File: src/rtl/adder_pkg.sv
// -----------------------------------------------------------------------------
// adder_pkg
//
// Shared definitions for the pipelined add/subtract unit:
//   - OP_ADD / OP_SUB : encoding of the in_sub control input
//   - chunk_width()   : per-stage chunk width CW = WIDTH / STAGES
//   - cfg_ok()        : legality of a WIDTH/STAGES pair. The top module calls
//                       it at elaboration and stops with $error if it fails.
// -----------------------------------------------------------------------------
package adder_pkg;

    localparam logic OP_ADD = 1'b0;
    localparam logic OP_SUB = 1'b1;

    function automatic int chunk_width(input int width, input int stages);
        return width / stages;
    endfunction

    // STAGES must lie in 1..WIDTH and divide WIDTH exactly, so that every
    // stage handles a chunk of the same width.
    function automatic bit cfg_ok(input int width, input int stages);
        return (stages >= 1) && (stages <= width) && ((width % stages) == 0);
    endfunction

endpackage

File: src/rtl/adder_chunk.sv
// -----------------------------------------------------------------------------
// adder_chunk
//
// Purely combinational CW-bit adder slice. The top module uses one slice per
// pipeline stage.
//
// Ports:
//   a, b          in  CW  chunk operands (for subtraction, b arrives already inverted)
//   cin           in  1   carry into bit 0 of the chunk
//   sum           out CW  chunk result
//   cout          out 1   carry out of the chunk MSB
//   msb_carry_in  out 1   carry into the chunk MSB (used for signed overflow)
// -----------------------------------------------------------------------------
module adder_chunk
    import adder_pkg::*;
#(
    parameter int CW = 8
) (
    input  logic [CW-1:0] a,
    input  logic [CW-1:0] b,
    input  logic          cin,
    output logic [CW-1:0] sum,
    output logic          cout,
    output logic          msb_carry_in
);

    // The sum is one bit wider than a chunk; the extra top bit is the carry out.
    logic [CW:0] full;

    assign full = {1'b0, a} + {1'b0, b} + {{CW{1'b0}}, cin};
    assign sum  = full[CW-1:0];
    assign cout = full[CW];

    // The sum bit at the MSB is a ^ b ^ carry_in, so the carry into the MSB
    // can be recovered from it. This holds for every CW, including CW = 1.
    assign msb_carry_in = sum[CW-1] ^ a[CW-1] ^ b[CW-1];

endmodule

File: src/rtl/pipelined_adder.sv
// -----------------------------------------------------------------------------
// pipelined_adder
//
// WIDTH-bit add/subtract unit with a valid/ready handshake. The unit is split
// into STAGES carry-registered chunks of CW = WIDTH/STAGES bits. Stage k adds
// chunk k and registers the partial result together with the carry. It accepts
// one operation per cycle, and backpressure stalls the pipeline without losing
// data. Empty stages (bubbles) are refilled so that no gap is kept in the pipe.
//
// Ports:
//   clk        in  1      rising-edge clock
//   rst        in  1      asynchronous, active-high reset
//   in_valid   in  1      operands present
//   in_ready   out 1      block can accept this cycle
//   in_a       in  WIDTH  operand A
//   in_b       in  WIDTH  operand B
//   in_cin     in  1      carry-in (add) / borrow-in (sub)
//   in_sub     in  1      OP_ADD: A+B+cin, OP_SUB: A-B-cin
//   out_valid  out 1      result present
//   out_ready  in  1      consumer accepts this cycle
//   out_sum    out WIDTH  result modulo 2^WIDTH
//   out_cout   out 1      raw carry out of the MSB (sub: 1 = no borrow)
//   out_ovf    out 1      signed overflow. It is 0 unless PIPELINED_ADDER_OVF_EN is defined.
//
// Build option:
//   PIPELINED_ADDER_OVF_EN - when defined, out_ovf is registered as
//   carry-into-MSB XOR carry-out-of-MSB of the final chunk. When undefined,
//   out_ovf is tied to 0 and the overflow logic is left out.
//
// The outputs come straight from the last stage register, so there is no
// combinational path from in_* to out_*. There is, however, a combinational
// path from out_ready through the per-stage advance chain to in_ready.
// -----------------------------------------------------------------------------
module pipelined_adder
    import adder_pkg::*;
#(
    parameter int WIDTH  = 32,
    parameter int STAGES = 4
) (
    input  logic             clk,
    input  logic             rst,
    input  logic             in_valid,
    output logic             in_ready,
    input  logic [WIDTH-1:0] in_a,
    input  logic [WIDTH-1:0] in_b,
    input  logic             in_cin,
    input  logic             in_sub,
    output logic             out_valid,
    input  logic             out_ready,
    output logic [WIDTH-1:0] out_sum,
    output logic             out_cout,
    output logic             out_ovf
);

    localparam int CW = chunk_width(WIDTH, STAGES);

    if (!cfg_ok(WIDTH, STAGES)) begin : g_bad_cfg
        $error("pipelined_adder: WIDTH must be a multiple of STAGES, with 1 <= STAGES <= WIDTH");
    end

    // Contents of one stage register. The low chunks of acc already hold
    // result bits; its high chunks still hold operand A. Field b holds
    // operand B, already inverted for subtraction.
    typedef struct packed {
        logic             valid;
        logic [WIDTH-1:0] acc;
        logic [WIDTH-1:0] b;
        logic             carry;
    } stage_t;

    stage_t stage_q [STAGES];   // stage registers
    stage_t src     [STAGES];   // what feeds each stage's chunk adder
    stage_t nxt     [STAGES];   // value each stage loads when it advances

    logic [STAGES-1:0]         adv;
    logic [STAGES-1:0][CW-1:0] chunk_sum;
    logic [STAGES-1:0]         chunk_cout;
    logic [STAGES-1:0]         msb_cin;

    // A stage advances if it is empty or if the stage after it moves on. The
    // last stage moves on when out_ready is high, so out_ready feeds
    // combinationally into in_ready through this chain.
    always_comb begin
        // NOTE: every always_comb output gets a default first, so no path
        // leaves it unassigned and no latch is inferred.
        adv = '0;
        adv[STAGES-1] = !stage_q[STAGES-1].valid || out_ready;
        for (int k = STAGES - 2; k >= 0; k--) begin
            adv[k] = !stage_q[k].valid || adv[k+1];
        end
    end

    assign in_ready = adv[0];

    // Stage 0 is fed from the input port. For subtraction, A - B - cin is
    // computed as A + ~B + ~cin. Every other stage is fed from the register
    // of the stage before it.
    always_comb begin
        for (int k = 0; k < STAGES; k++) begin
            src[k] = '0;
        end
        src[0].valid = in_valid;
        src[0].acc   = in_a;
        src[0].b     = (in_sub == OP_SUB) ? ~in_b   : in_b;
        src[0].carry = (in_sub == OP_SUB) ? ~in_cin : in_cin;
        for (int k = 1; k < STAGES; k++) begin
            src[k] = stage_q[k-1];
        end
    end

    for (genvar k = 0; k < STAGES; k++) begin : g_chunk
        adder_chunk #(
            .CW(CW)
        ) u_chunk (
            .a           (src[k].acc[k*CW +: CW]),
            .b           (src[k].b[k*CW +: CW]),
            .cin         (src[k].carry),
            .sum         (chunk_sum[k]),
            .cout        (chunk_cout[k]),
            .msb_carry_in(msb_cin[k])
        );
    end

    // Each stage overwrites its own chunk of acc with the result bits and
    // passes its carry on to the next stage.
    always_comb begin
        for (int k = 0; k < STAGES; k++) begin
            nxt[k]                   = src[k];
            nxt[k].acc[k*CW +: CW]   = chunk_sum[k];
            nxt[k].carry             = chunk_cout[k];
        end
    end

    always_ff @(posedge clk or posedge rst) begin
        // NOTE: the whole payload is reset, not only the valid bits, because
        // out_sum/out_cout come straight from the last stage and must read 0
        // after reset.
        if (rst) begin
            for (int k = 0; k < STAGES; k++) begin
                stage_q[k] <= '0;
            end
        end else begin
            for (int k = 0; k < STAGES; k++) begin
                // NOTE: state is updated with non-blocking assignments, so every
                // stage reads its neighbour's value from before the edge.
                if (adv[k]) begin
                    stage_q[k] <= nxt[k];
                end
            end
        end
    end

    assign out_valid = stage_q[STAGES-1].valid;
    assign out_sum   = stage_q[STAGES-1].acc;
    assign out_cout  = stage_q[STAGES-1].carry;

`ifdef PIPELINED_ADDER_OVF_EN
    // The overflow flag is computed in the last stage and held alongside the
    // result in that stage's register.
    logic ovf_q;

    always_ff @(posedge clk or posedge rst) begin
        if (rst) begin
            ovf_q <= 1'b0;
        end else if (adv[STAGES-1]) begin
            ovf_q <= chunk_cout[STAGES-1] ^ msb_cin[STAGES-1];
        end
    end

    assign out_ovf = ovf_q;
`else
    assign out_ovf = 1'b0;
`endif

    // These bits have no reader in some builds: the inverted B of the last
    // stage, and the carry into the MSB of chunks other than the last one.
    logic unused_sink;
    assign unused_sink = ^{msb_cin, stage_q[STAGES-1].b};

endmodule
File: config.mk
export PLATFORM = ihp-sg13g2
export DESIGN_NAME = pipelined_adder
export DESIGN_NICKNAME = d
export VERILOG_FILES = /design/src/rtl/adder_pkg.sv /design/src/rtl/adder_chunk.sv /design/src/rtl/pipelined_adder.sv
export SDC_FILE = /design/constraint.sdc
export NUM_CORES = 1
export LEC_CHECK = 0
export ABC_AREA = 1
export BUFFER_PORTS_ARGS = -buffer_cell sg13g2_buf_2
export CAP_MARGIN = 40
export CORE_UTILIZATION = 30
export CTS_BUF_LIST = sg13g2_buf_4
export DETAILED_ROUTE_END_ITERATION = 8
export PLACE_DENSITY_LB_ADDON = 0.2
export SLEW_MARGIN = 0
export SYNTH_ARGS = -nofsm -noshare
export SYNTH_HDL_FRONTEND = slang
export SYNTH_SLANG_ARGS = --single-unit
export TNS_END_PERCENT = 50
File: constraint.sdc
create_clock -name clk -period 8.9 [get_ports clk]
set_input_delay 1.78 -clock clk [delete_from_list [all_inputs] [get_ports clk]]
set_output_delay 1.78 -clock clk [all_outputs]
set_load 0.01 [all_outputs]
* Word-level counts from Yosys, hierarchy flattened
Index checks and enable logic that the tools add are counted.
** Word-level totals
- Word-level logic and storage cells :: 35
- Register bits after elaboration :: 232
** Cells by class
- Add/sub/neg operators :: 8
- Mux-type cells :: 2
- Reduce and logical (&&, ||, !) cells :: 8
- Bitwise logic cells :: 2
** Operators with widths (count)
- adder 8 x 8 -> 9 bit :: 4
- adder 9 x 1 -> 9 bit :: 4
- 2-to-1 mux 32 bit :: 1
- inverter 32 bit :: 1
- logical NOT 1 bit :: 4
- logical OR 1 bit :: 4
- 2-to-1 mux 1 bit :: 1
- inverter 1 bit :: 1

* Logic depth before layout (Yosys ltp)
Gate-level depths: netlist (run 1).
- Word-level depth :: 5
- Mapped depth :: 19
- Depth with buffers taken out :: 18

* Cells and area by module
A second synthesis (run 1) with hierarchy kept.
** Second synthesis, totals
- Cell total of the unflattened synthesis :: 956
- Area total of the unflattened synthesis :: 16237.1 µm²
** Modules (own cells, without submodules)
- pipelined_adder :: area each 14016.2 µm², instances 1, cells an instance 708, sequential area each 9013.9 µm²
- adder_chunk :: area each 555.2 µm², instances 4, cells an instance 62, sequential area each 0.0 µm²

* Worst setup path before layout (run 1)
Ideal clock, no wire load.
- Path kind :: input -> output
- Start point :: input out_ready
- End point :: output in_ready
- Arrival time :: 2.554 ns
- Path buffers :: 2
- Required time :: 7.120 ns
- Cell stages on the path :: 10
- Slack :: 4.566 ns
- Cells stage by stage :: nor2b_1 -> inv_2 -> nor2_1 -> buf_4 -> inv_4 -> nor2_2 -> inv_2 -> nor2_2 -> inv_2 -> buf_4
** Between the ends
- Word-level cells in the longest chain between the ends :: 4
** Ends and longest elaborated chain
- from (decl) :: RTL line pipelined_adder.sv:49 : input logic out_ready,
- logical OR 1 bit :: RTL line pipelined_adder.sv:87 : adv[STAGES-1] = !stage_q[STAGES-1].valid || out_ready;
- logical OR 1 bit (3 in series) :: RTL line pipelined_adder.sv:89 : adv[k] = !stage_q[k].valid || adv[k+1];
- to (decl) :: RTL line pipelined_adder.sv:43 : output logic in_ready,
No other way between the ends.

* Final worst setup path (run 1)
Same ends and word-level chain as after synthesis.

==> results_dict.tcl, run 1 <==
set metrics [dict create \
    regArea_um2 9010 \
    syn2layout_area_growth_pct 12.7 \
    ir_drop_uv 5460 \
    cts_resized 0 \
    slowest_stage "nor2_1" \
    period_minus_slack_ns 4.80 \
    setup_viol 0 \
    clkTransAtPathRegs_ns 0.04 \
    cts_buffers 49 \
    start_kind "primary input" \
    grtUsageTotal 0.0491 \
    grt_first_pass_wirelength_mm 37.7 \
    port_buffers 104 \
    die_x_um 258 \
    rows 58 \
    multiInputGateArea_um2 5260 \
    cts_setup_buffers 0 \
    synth_cell_types 26 \
    io_pins 106 \
    violations "fanout limit" \
    cts_sinks 184 \
    insertion_delay_ns 0.39 \
    dr_total_vias 5417 \
    coreArea_um2 48900 \
    cp_max_fo 8 \
    max_freq_mhz 208 \
    post-dp-hpwl_mm 19.0 \
    worstPathRequired_ns 7.12 \
    htreeDepth 5 \
    drt-total-wl_mm 24.2 \
    worstPathArrival_ns 3.02 \
    seq_area_frac_synth 0.602 \
    antenna_found_initial 0 \
    first_global_vias 6044 \
    wl_per_cell_um 24.2 \
    syn-num-nets 869 \
    max-cap-violations 0 \
    antennaDiodeCount 0 \
    status "finished with violations" \
    ys_ff_latch 184 \
    syn_area_per_cell_um2 18.8 \
    postCtsHoldBufs 0 \
    clockRootBuffer "buf_4" \
    skew_ns 0.00751 \
    powerDensity_nw_per_um2 135 \
    cp-end-kind "primary output" \
    overflow 0 \
    slew_headroom 0.855 \
    worst_pin_slew_ns 0.363 \
    drv_fanout 1 \
    ant_nets 0 \
    design_area_um2 16900 \
    rsz0062_at_grt "no" \
    r2r_setup_slack_ns 6.71 \
    fp.dieH_um 258 \
    p_leak_nw 2080 \
    maxSlewViolCount 0 \
    fin_ws_ns 4.10 \
    dpl_cell_area_um2 16100 \
    grt_max_degree 17 \
    final_util 0.345 \
    finalHoldViolCount 0 \
    drtPass1Iterations 4 \
    gp_congestion 0.500 \
    dieArea_um2 66800 \
    nFillCells 3187 \
    nets 1064 \
    routed_via_density 5.42 \
    drc_errors 0 \
    cts_buffer_depth 3 \
    crit_path_max_incr_delay_ns 0.29 \
    synthesis.area_um2 15000 \
    yosys_warnings 1 \
    cts_tree "done" \
    initial_utilization 0.306 \
    path_common_cell "inv_2" \
    drive_gt1_frac 0.189 \
    critPathKind "primary input to primary output" \
    hp-class "flip-flop to flip-flop" \
    taps 0 \
    path_cells "buf_2, nor2b_1, inv_2, nor2_1, inv_4, nor2_2, inv_2, nor2_2, inv_2, buf_2" \
    drt_iter0_drc 136 \
    synthCells 799 \
    timing.final.crit_share 0.539 \
    dpl_worst_slack_ns 4.05 \
    setup-tns-final_ns 0 \
]
-- worst max-delay path, delay by kind of cell --
family / cells / cell delay [ns]
AND/OR/NAND/NOR: 4 / 0.73
buffers and inverters: 6 / 0.50
-- per-stage QoR --
| step | instances | hold slack, ns | power (mW) |
|---|---|---|---|
| 2_1_floorplan | 799 | 0.266 | 1.77 |
| 3_3_place_gp | 943 | 0.278 | 1.90 |
| 5_1_grt | 1000 | 0.306 | 2.40 |
| 3_5_place_dp | 943 | 0.280 | 1.91 |
| 6_report | 1000 | 0.288 | 2.27 |
| 4_1_cts | 1000 | 0.295 | 2.31 |
-- cell families (layout without fill, tap and decap cells) --
group	Yosys count	count (layout)	share of synthesized area
simple gates	246	246	0.131
flops	184	184	0.602
compound gates	144	144	0.0880
buf+inv	98	299	0.0469
xor+xnor	84	84	0.0814
mux	42	42	0.0509
other cells	1	1	0.000484
-- placed cells by master, fill, tap and decap left out, drive strengths merged --
master  instances
buf           230
dfrbpq        184
nand2         157
o21ai          80
nor2           70
inv            69
a21oi          61
xnor2          47
mux2           42
xor2           37
nand3b          8
nand3           5
nor2b           3
nand2b          3
a22oi           2
a21o            1
tielo           1
-- cell usage after synthesis (all sizes together) --
cell type	count	share of area
mux2	42	0.051
nand2	157	0.083
buf	37	0.024
o21ai	80	0.048
inv	61	0.023
a21oi	61	0.037
a21o	1	0.00085
nand3b	8	0.0068
dfrbpq	184	0.60
nor2b	3	0.0018
tielo	1	0.00048
nand2b	3	0.0018
nand3	5	0.0030
a22oi	2	0.0014
xor2	37	0.036
nor2	70	0.035
xnor2	47	0.046
-- area by class of cell --
class                           count  share of cell area
Clock inverter                      8             0.00258
Sequential cell                   184               0.534
Multi-Input combinational cell    516               0.312
Clock buffer                       49              0.0421
Tie cell                            1            0.000430
Inverter                           61              0.0203
Timing Repair Buffer              181              0.0890
-- worst paths after layout --
path                              end  depth (start not counted)       start
max                          in_ready                         10   out_ready
max reg2reg                  nxt[193]                         13   out_valid
min in group asynchronous    nxt[111]                          2         rst
min reg2reg                out_sum[8]                          2  out_sum[8]
max in group asynchronous     src[59]                          7         rst
min                        out_sum[8]                          2  out_sum[8]
-- state kept, by name, indices dropped and copies added, names as in the netlist --
| name | cells |
|---|---|
| out_sum | 32 |
| src | 27 |
| out_cout | 1 |
| nxt | 123 |
| out_valid | 1 |
-- power by group --
part | switching (mW) | internal [mW]
registers | 0.0777 | 1.40
clock network | 0.193 | 0.204
logic | 0.203 | 0.188
total | 0.473 | 1.80
-- layer usage --
layer | global-route usage | wire length, um | up-vias
Metal1 | - | - | 3102
Metal5 | 0 | 17 | -
Metal2 | 0.101 | 11300 | 2295
Metal3 | 0.0949 | 12700 | 18
Metal4 | 0 | 245 | 2
Note: power is estimated with default switching activity, not from simulation.
==> inputs of run 2 (changes only) <==
Settings changed: ABC_AREA 1 to 0.
Clock period 8.9 ns to 4.2 ns, I/O delays scaled along.
==> run 2 against run 1 <==
Against the previous run:
- the run still ends with fanout limit unresolved
- setup slack got worse by 2.7 ns
- wire length rose by 15%
- power rose by 120%
- core utilization fell by 0.69 points
- area after synthesis rose by 4.9%
- critical path depth fell by 3
- global-route usage rose by 0.43 points
- critical endpoint unchanged
- highest routed layer is now Metal4
==> results_dict.tcl, run 2 <==
set metrics [dict create \
    status "finished with violations" \
    violations "fanout limit" \
    fp.dieH_um 264 \
    worst_pin_slew_ns 0.286 \
    stdcell_count 943 \
    setup-tns-final_ns 0 \
    critPathKind "primary input to primary output" \
    io_pins 106 \
    worstPathArrival_ns 1.91 \
    fin_ws_ns 1.45 \
    cts_tree "done" \
    grt_max_degree 17 \
    cts_sinks 184 \
    insertion_delay_ns 0.40 \
    maxSlewViolCount 0 \
    final_common_cell "dfrbpq_1" \
    timing.final.crit_share 0.655 \
    period_minus_slack_ns 2.75 \
    synthesis.area_um2 15700 \
    placedCellCount 886 \
    synth_area_leaders "dfrbpq_1, mux2_1, xnor2_1" \
    initial_utilization 0.303 \
    nFillCells 3316 \
    drive_gt1_frac 0.169 \
    yosys_warnings 1 \
    max-cap-violations 0 \
    rsz0062_at_grt "no" \
    seq_area_frac_synth 0.574 \
    setup_viol 0 \
    cp_max_fo 8 \
    antenna_found_initial 0 \
    cts_resized 0 \
    ys_ff_latch 184 \
    drt_iter0_drc 210 \
    syn2layout_area_growth_pct 11.5 \
    postCtsHoldBufs 0 \
    synth_top_area_frac 0.574 \
    dieArea_um2 69600 \
    post-synth-top-area-cell "dfrbpq_1" \
    cp-end-kind "primary output" \
    powerDensity_nw_per_um2 285 \
    grtUsageTotal 0.0534 \
    syn_area_per_cell_um2 20.7 \
    worstPathRequired_ns 3.36 \
    gp_congestion 0.519 \
    slew_headroom 0.886 \
    cts_buffers 49 \
    dominantRegCellSynth "dfrbpq_1" \
    ant_nets 0 \
    syn-num-nets 830 \
    clkTransAtPathRegs_ns 0.05 \
    nets 1007 \
    finalHoldViolCount 0 \
    drt-total-wl_mm 27.8 \
    overflow 0 \
    synthCells 760 \
    skew_ns 0.0114 \
    drc_errors 0 \
    start_kind "primary input" \
    taps 0 \
    synth_most_common_cell "dfrbpq_1" \
    yosys-top-cells-count "dfrbpq_1, mux2_1, nand2_1" \
    rows 60 \
    clockRootBuffer "buf_4" \
    first_global_vias 6188 \
    dpl_worst_slack_ns 1.32 \
    wl_per_cell_um 29.5 \
    drtPass1Iterations 4 \
    coreArea_um2 51800 \
    post-dp-hpwl_mm 21.4 \
    port_buffers 104 \
    max_freq_mhz 364 \
    antennaDiodeCount 0 \
    drv_fanout 1 \
    layout_common_cells "dfrbpq_1, mux2_1, buf_2" \
    largest_register_ffs 123 \
    dr_total_vias 5644 \
    synth_cell_types 32 \
    cts_buffer_depth 3 \
    cts_setup_buffers 0 \
    hp-class "flip-flop to flip-flop" \
    htreeDepth 5 \
    routed_via_density 5.99 \
    die_x_um 264 \
    p_leak_nw 2240 \
    grt_first_pass_wirelength_mm 42.7 \
    ir_drop_uv 7250 \
]
[run 2: layout make-up]
cell class | count | area, um2 | share of cell area
inverters | 14 | 76.2 | 0.00435
multi-input cells | 513 | 6220 | 0.355
clock inverters | 8 | 43.5 | 0.00249
repair buffers | 174 | 1450 | 0.0829
tie cells | 1 | 7.26 | 0.000414
flip-flops and latches | 184 | 9010 | 0.515
clock buffers | 49 | 711 | 0.0406
[run 2: per-layer routing]
| layer | global-route usage | wire length [um] |
|---|---|---|
| Metal2 | 0.123 | 14600 |
| Metal3 | 0.0931 | 13200 |
| Metal4 | 0 | 56 |
| Metal5 | 0 | 0 |
[run 2: critical path, stage by stage]
cell and delay (ns):
buf_2 0.07, nor2b_1 0.17, and2_1 0.27, and2_1 0.17
and2_1 0.17, inv_1 0.11, buf_2 0.11
[run 2: where the power goes]
part	internal [mW]	switching (mW)	total, mW
clock	0.433	0.422	0.856
sequential	3.01	0.218	3.23
combinational	0.498	0.402	0.900
total	3.95	1.04	4.99
[run 2: path summary, 6_finish.rpt]
path / from / end / slack (ns) / cells after the start
setup / recovery: out_ready / in_ready / 1.45 / 7
hold / removal: nxt[96] / nxt[30] / 0.28 / 2
setup reg to reg: out_valid / nxt[194] / 2.07 / 9
hold reg to reg: nxt[96] / nxt[30] / 0.28 / 2
max in group asynchronous: rst / out_sum[24] / 2.40 / 6
min in group asynchronous: rst / nxt[113] / 0.75 / 2
[run 2: metrics by stage]
stage               hold slack, ns  cell area (um2)  power, mW  utilization
floorplan                    0.262            15700       3.88            -
global route                 0.302            17500       5.26        0.338
detailed placement           0.276            16800       4.19        0.324
global placement             0.271            16800       4.18        0.324
finish                       0.280            17500       4.99        0.338
CTS                          0.287            17500       5.05        0.338
[run 2: kinds of logic (layout without fill, tap and decap cells)]
group                  Yosys count  after routing  synth area share
multiplexers                   119            119             0.137
flip-flops                     184            184             0.574
XOR/XNOR                        90             90            0.0831
AO/OA/AOI/OAI                  123            123            0.0782
other                            1              1          0.000462
AND/OR/NAND/NOR                181            181            0.0969
buffers and inverters           62            245            0.0303
==> inputs of run 3 (changes only) <==
Clock period 4.2 ns to 2.7 ns, I/O delays scaled along.
==> run 3 against run 2 <==
Against the previous run:
- the run still ends with fanout limit unresolved
- core utilization up 0.13 points
- register-to-register slack worse by 1.3 ns
- sequential share of layout area decreased by 0.20 points
- critical path type is now flip-flop to primary output
- highest routed layer unchanged
==> results_dict.tcl, run 3 (synthesis gave the netlist of run 2 again) <==
set metrics [dict create \
    overflow 0 \
    worst_r2r_startpoint "out_valid" \
    maxSlewViolCount 0 \
    grtUsageTotal 0.0540 \
    skew_ns 0.00745 \
    cts_sinks 184 \
    fp.dieH_um 264 \
    start_kind "flip-flop" \
    ant_nets 0 \
    grt_max_degree 17 \
    dpl_worst_slack_ns 0.320 \
    drive_gt1_frac 0.172 \
    wl_per_cell_um 29.1 \
    worst_pin_slew_ns 0.310 \
    coreArea_um2 51800 \
    clockRootBuffer "buf_4" \
    cp_num_buf_inv 2 \
    r2r_setup_slack_ns 0.72 \
    htreeDepth 5 \
    powerDensity_nw_per_um2 442 \
    slew_headroom 0.877 \
    cp_max_fo 8 \
    max_freq_mhz 416 \
    hp-class "flip-flop to flip-flop" \
    crit_path_max_incr_delay_ns 0.25 \
    drtPass1Iterations 4 \
    hp-start "out_sum[28]" \
    period_minus_slack_ns 2.41 \
    slowest_stage "dfrbpq_1" \
    violations "fanout limit" \
    post-dp-hpwl_mm 21.3 \
    antennaDiodeCount 0 \
    p_leak_nw 2230 \
    status "finished with violations" \
    initial_utilization 0.303 \
    cp-end-kind "primary output" \
    dieArea_um2 69600 \
    gp_congestion 0.523 \
    hold_path_end "out_sum[28]" \
    clkTransAtPathRegs_ns 0.04 \
    cts_buffers 49 \
    insertion_delay_ns 0.40 \
    drt_iter0_drc 200 \
    path_cells "nor2b_1, and2_1, and2_1, and2_1, inv_1, buf_2" \
    taps 0 \
    antenna_found_initial 0 \
    die_x_um 264 \
    wl_metal2_mm 14.4 \
    cts_buffer_depth 3 \
    worstPathArrival_ns 1.87 \
    routed_via_density 5.92 \
    nets 1015 \
    largest_register_ffs 123 \
    setup-tns-final_ns 0 \
    grt_first_pass_wirelength_mm 43.2 \
    final_common_cell "dfrbpq_1" \
    max-cap-violations 0 \
    io_pins 106 \
    metal3_length_mm 13.2 \
    syn2layout_area_growth_pct 11.9 \
    holdPathStages 2 \
    layout_common_cells "dfrbpq_1, mux2_1, buf_2" \
    rows 60 \
    cts_tree "done" \
    finalHoldViolCount 0 \
    critPathTopFamily "simple AND/OR/NAND/NOR gates" \
    worstPathRequired_ns 2.16 \
    ir_drop_uv 6150 \
    dr_total_vias 5634 \
    path_common_cell "and2_1" \
    rsz0062_at_grt "no" \
    first_global_vias 6295 \
    wl_metal4_um 105 \
    port_buffers 104 \
    drt-total-wl_mm 27.7 \
    drv_fanout 1 \
    cts_resized 0 \
    reg2reg_depth 9 \
    drc_errors 0 \
    timing.final.crit_share 0.891 \
    critPathKind "flip-flop to primary output" \
    setup_viol 0 \
    cts_setup_buffers 0 \
    postCtsHoldBufs 0 \
    fin_ws_ns 0.295 \
    r2r_end "nxt[156]" \
]
-- run 3: cell types whose count changed in the layout (fill, tap and decap cells not counted) --
cell	before	now
buf_1	70	74
buf_2	104	108
inv_1	22	21
inv_2	0	1
-- run 3: how the worst max path moves through the flow --
stage,slack (ns),cells past startpoint,from,end
6_report,0.29,6,out_valid,in_ready
5_1_grt,0.02,6,out_valid,in_ready
4_1_cts,0.19,6,out_valid,in_ready
3_5_place_dp,0.32,7,out_ready,in_ready
3_3_place_gp,0.41,7,out_ready,in_ready
2_1_floorplan,0.36,1,rst,nxt[100]
-- run 3: area by class of cell --
| class | count | area (um2) |
|---|---|---|
| Clock inverter | 8 | 43.5 |
| Inverter | 14 | 78.0 |
| Tie cell | 1 | 7.26 |
| Multi-Input combinational cell | 513 | 6220 |
| Timing Repair Buffer | 182 | 1520 |
| Fill cell | 3333 | 34200 |
| Sequential cell | 184 | 9010 |
| Clock buffer | 49 | 711 |
-- run 3: power breakdown --
part / switching [mW] / internal (mW)
Sequential: 0.332 / 4.69
Clock: 0.662 / 0.674
Combinational: 0.630 / 0.778
-- run 3: per-layer routing --
metal	GRT usage	part of all wire	up-vias
Metal3	0.0952	0.48	15
Metal2	0.123	0.52	2507
Metal5	0	0	-
Metal4	0.000310	0.0038	0
Metal1	-	-	3112
-- run 3: worst min-delay path, cell delays in order, from the launching register on --
cell and delay [ns]:
dfrbpq_1 0.18, nand2_1 0.04, o21ai_1 0.04
-- run 3: stage by stage --
stage          hold slack (ns)   util  instance area (um2)  power, mW  instances
6_report                 0.286  0.339                17600       7.77        951
5_1_grt                  0.264  0.339                17600       8.20        951
4_1_cts                  0.289  0.339                17600       7.88        951
3_5_place_dp             0.277  0.325                16800       6.52        894
3_3_place_gp             0.273  0.325                16800       6.51        894
2_1_floorplan            0.262      -                15700       6.01        760
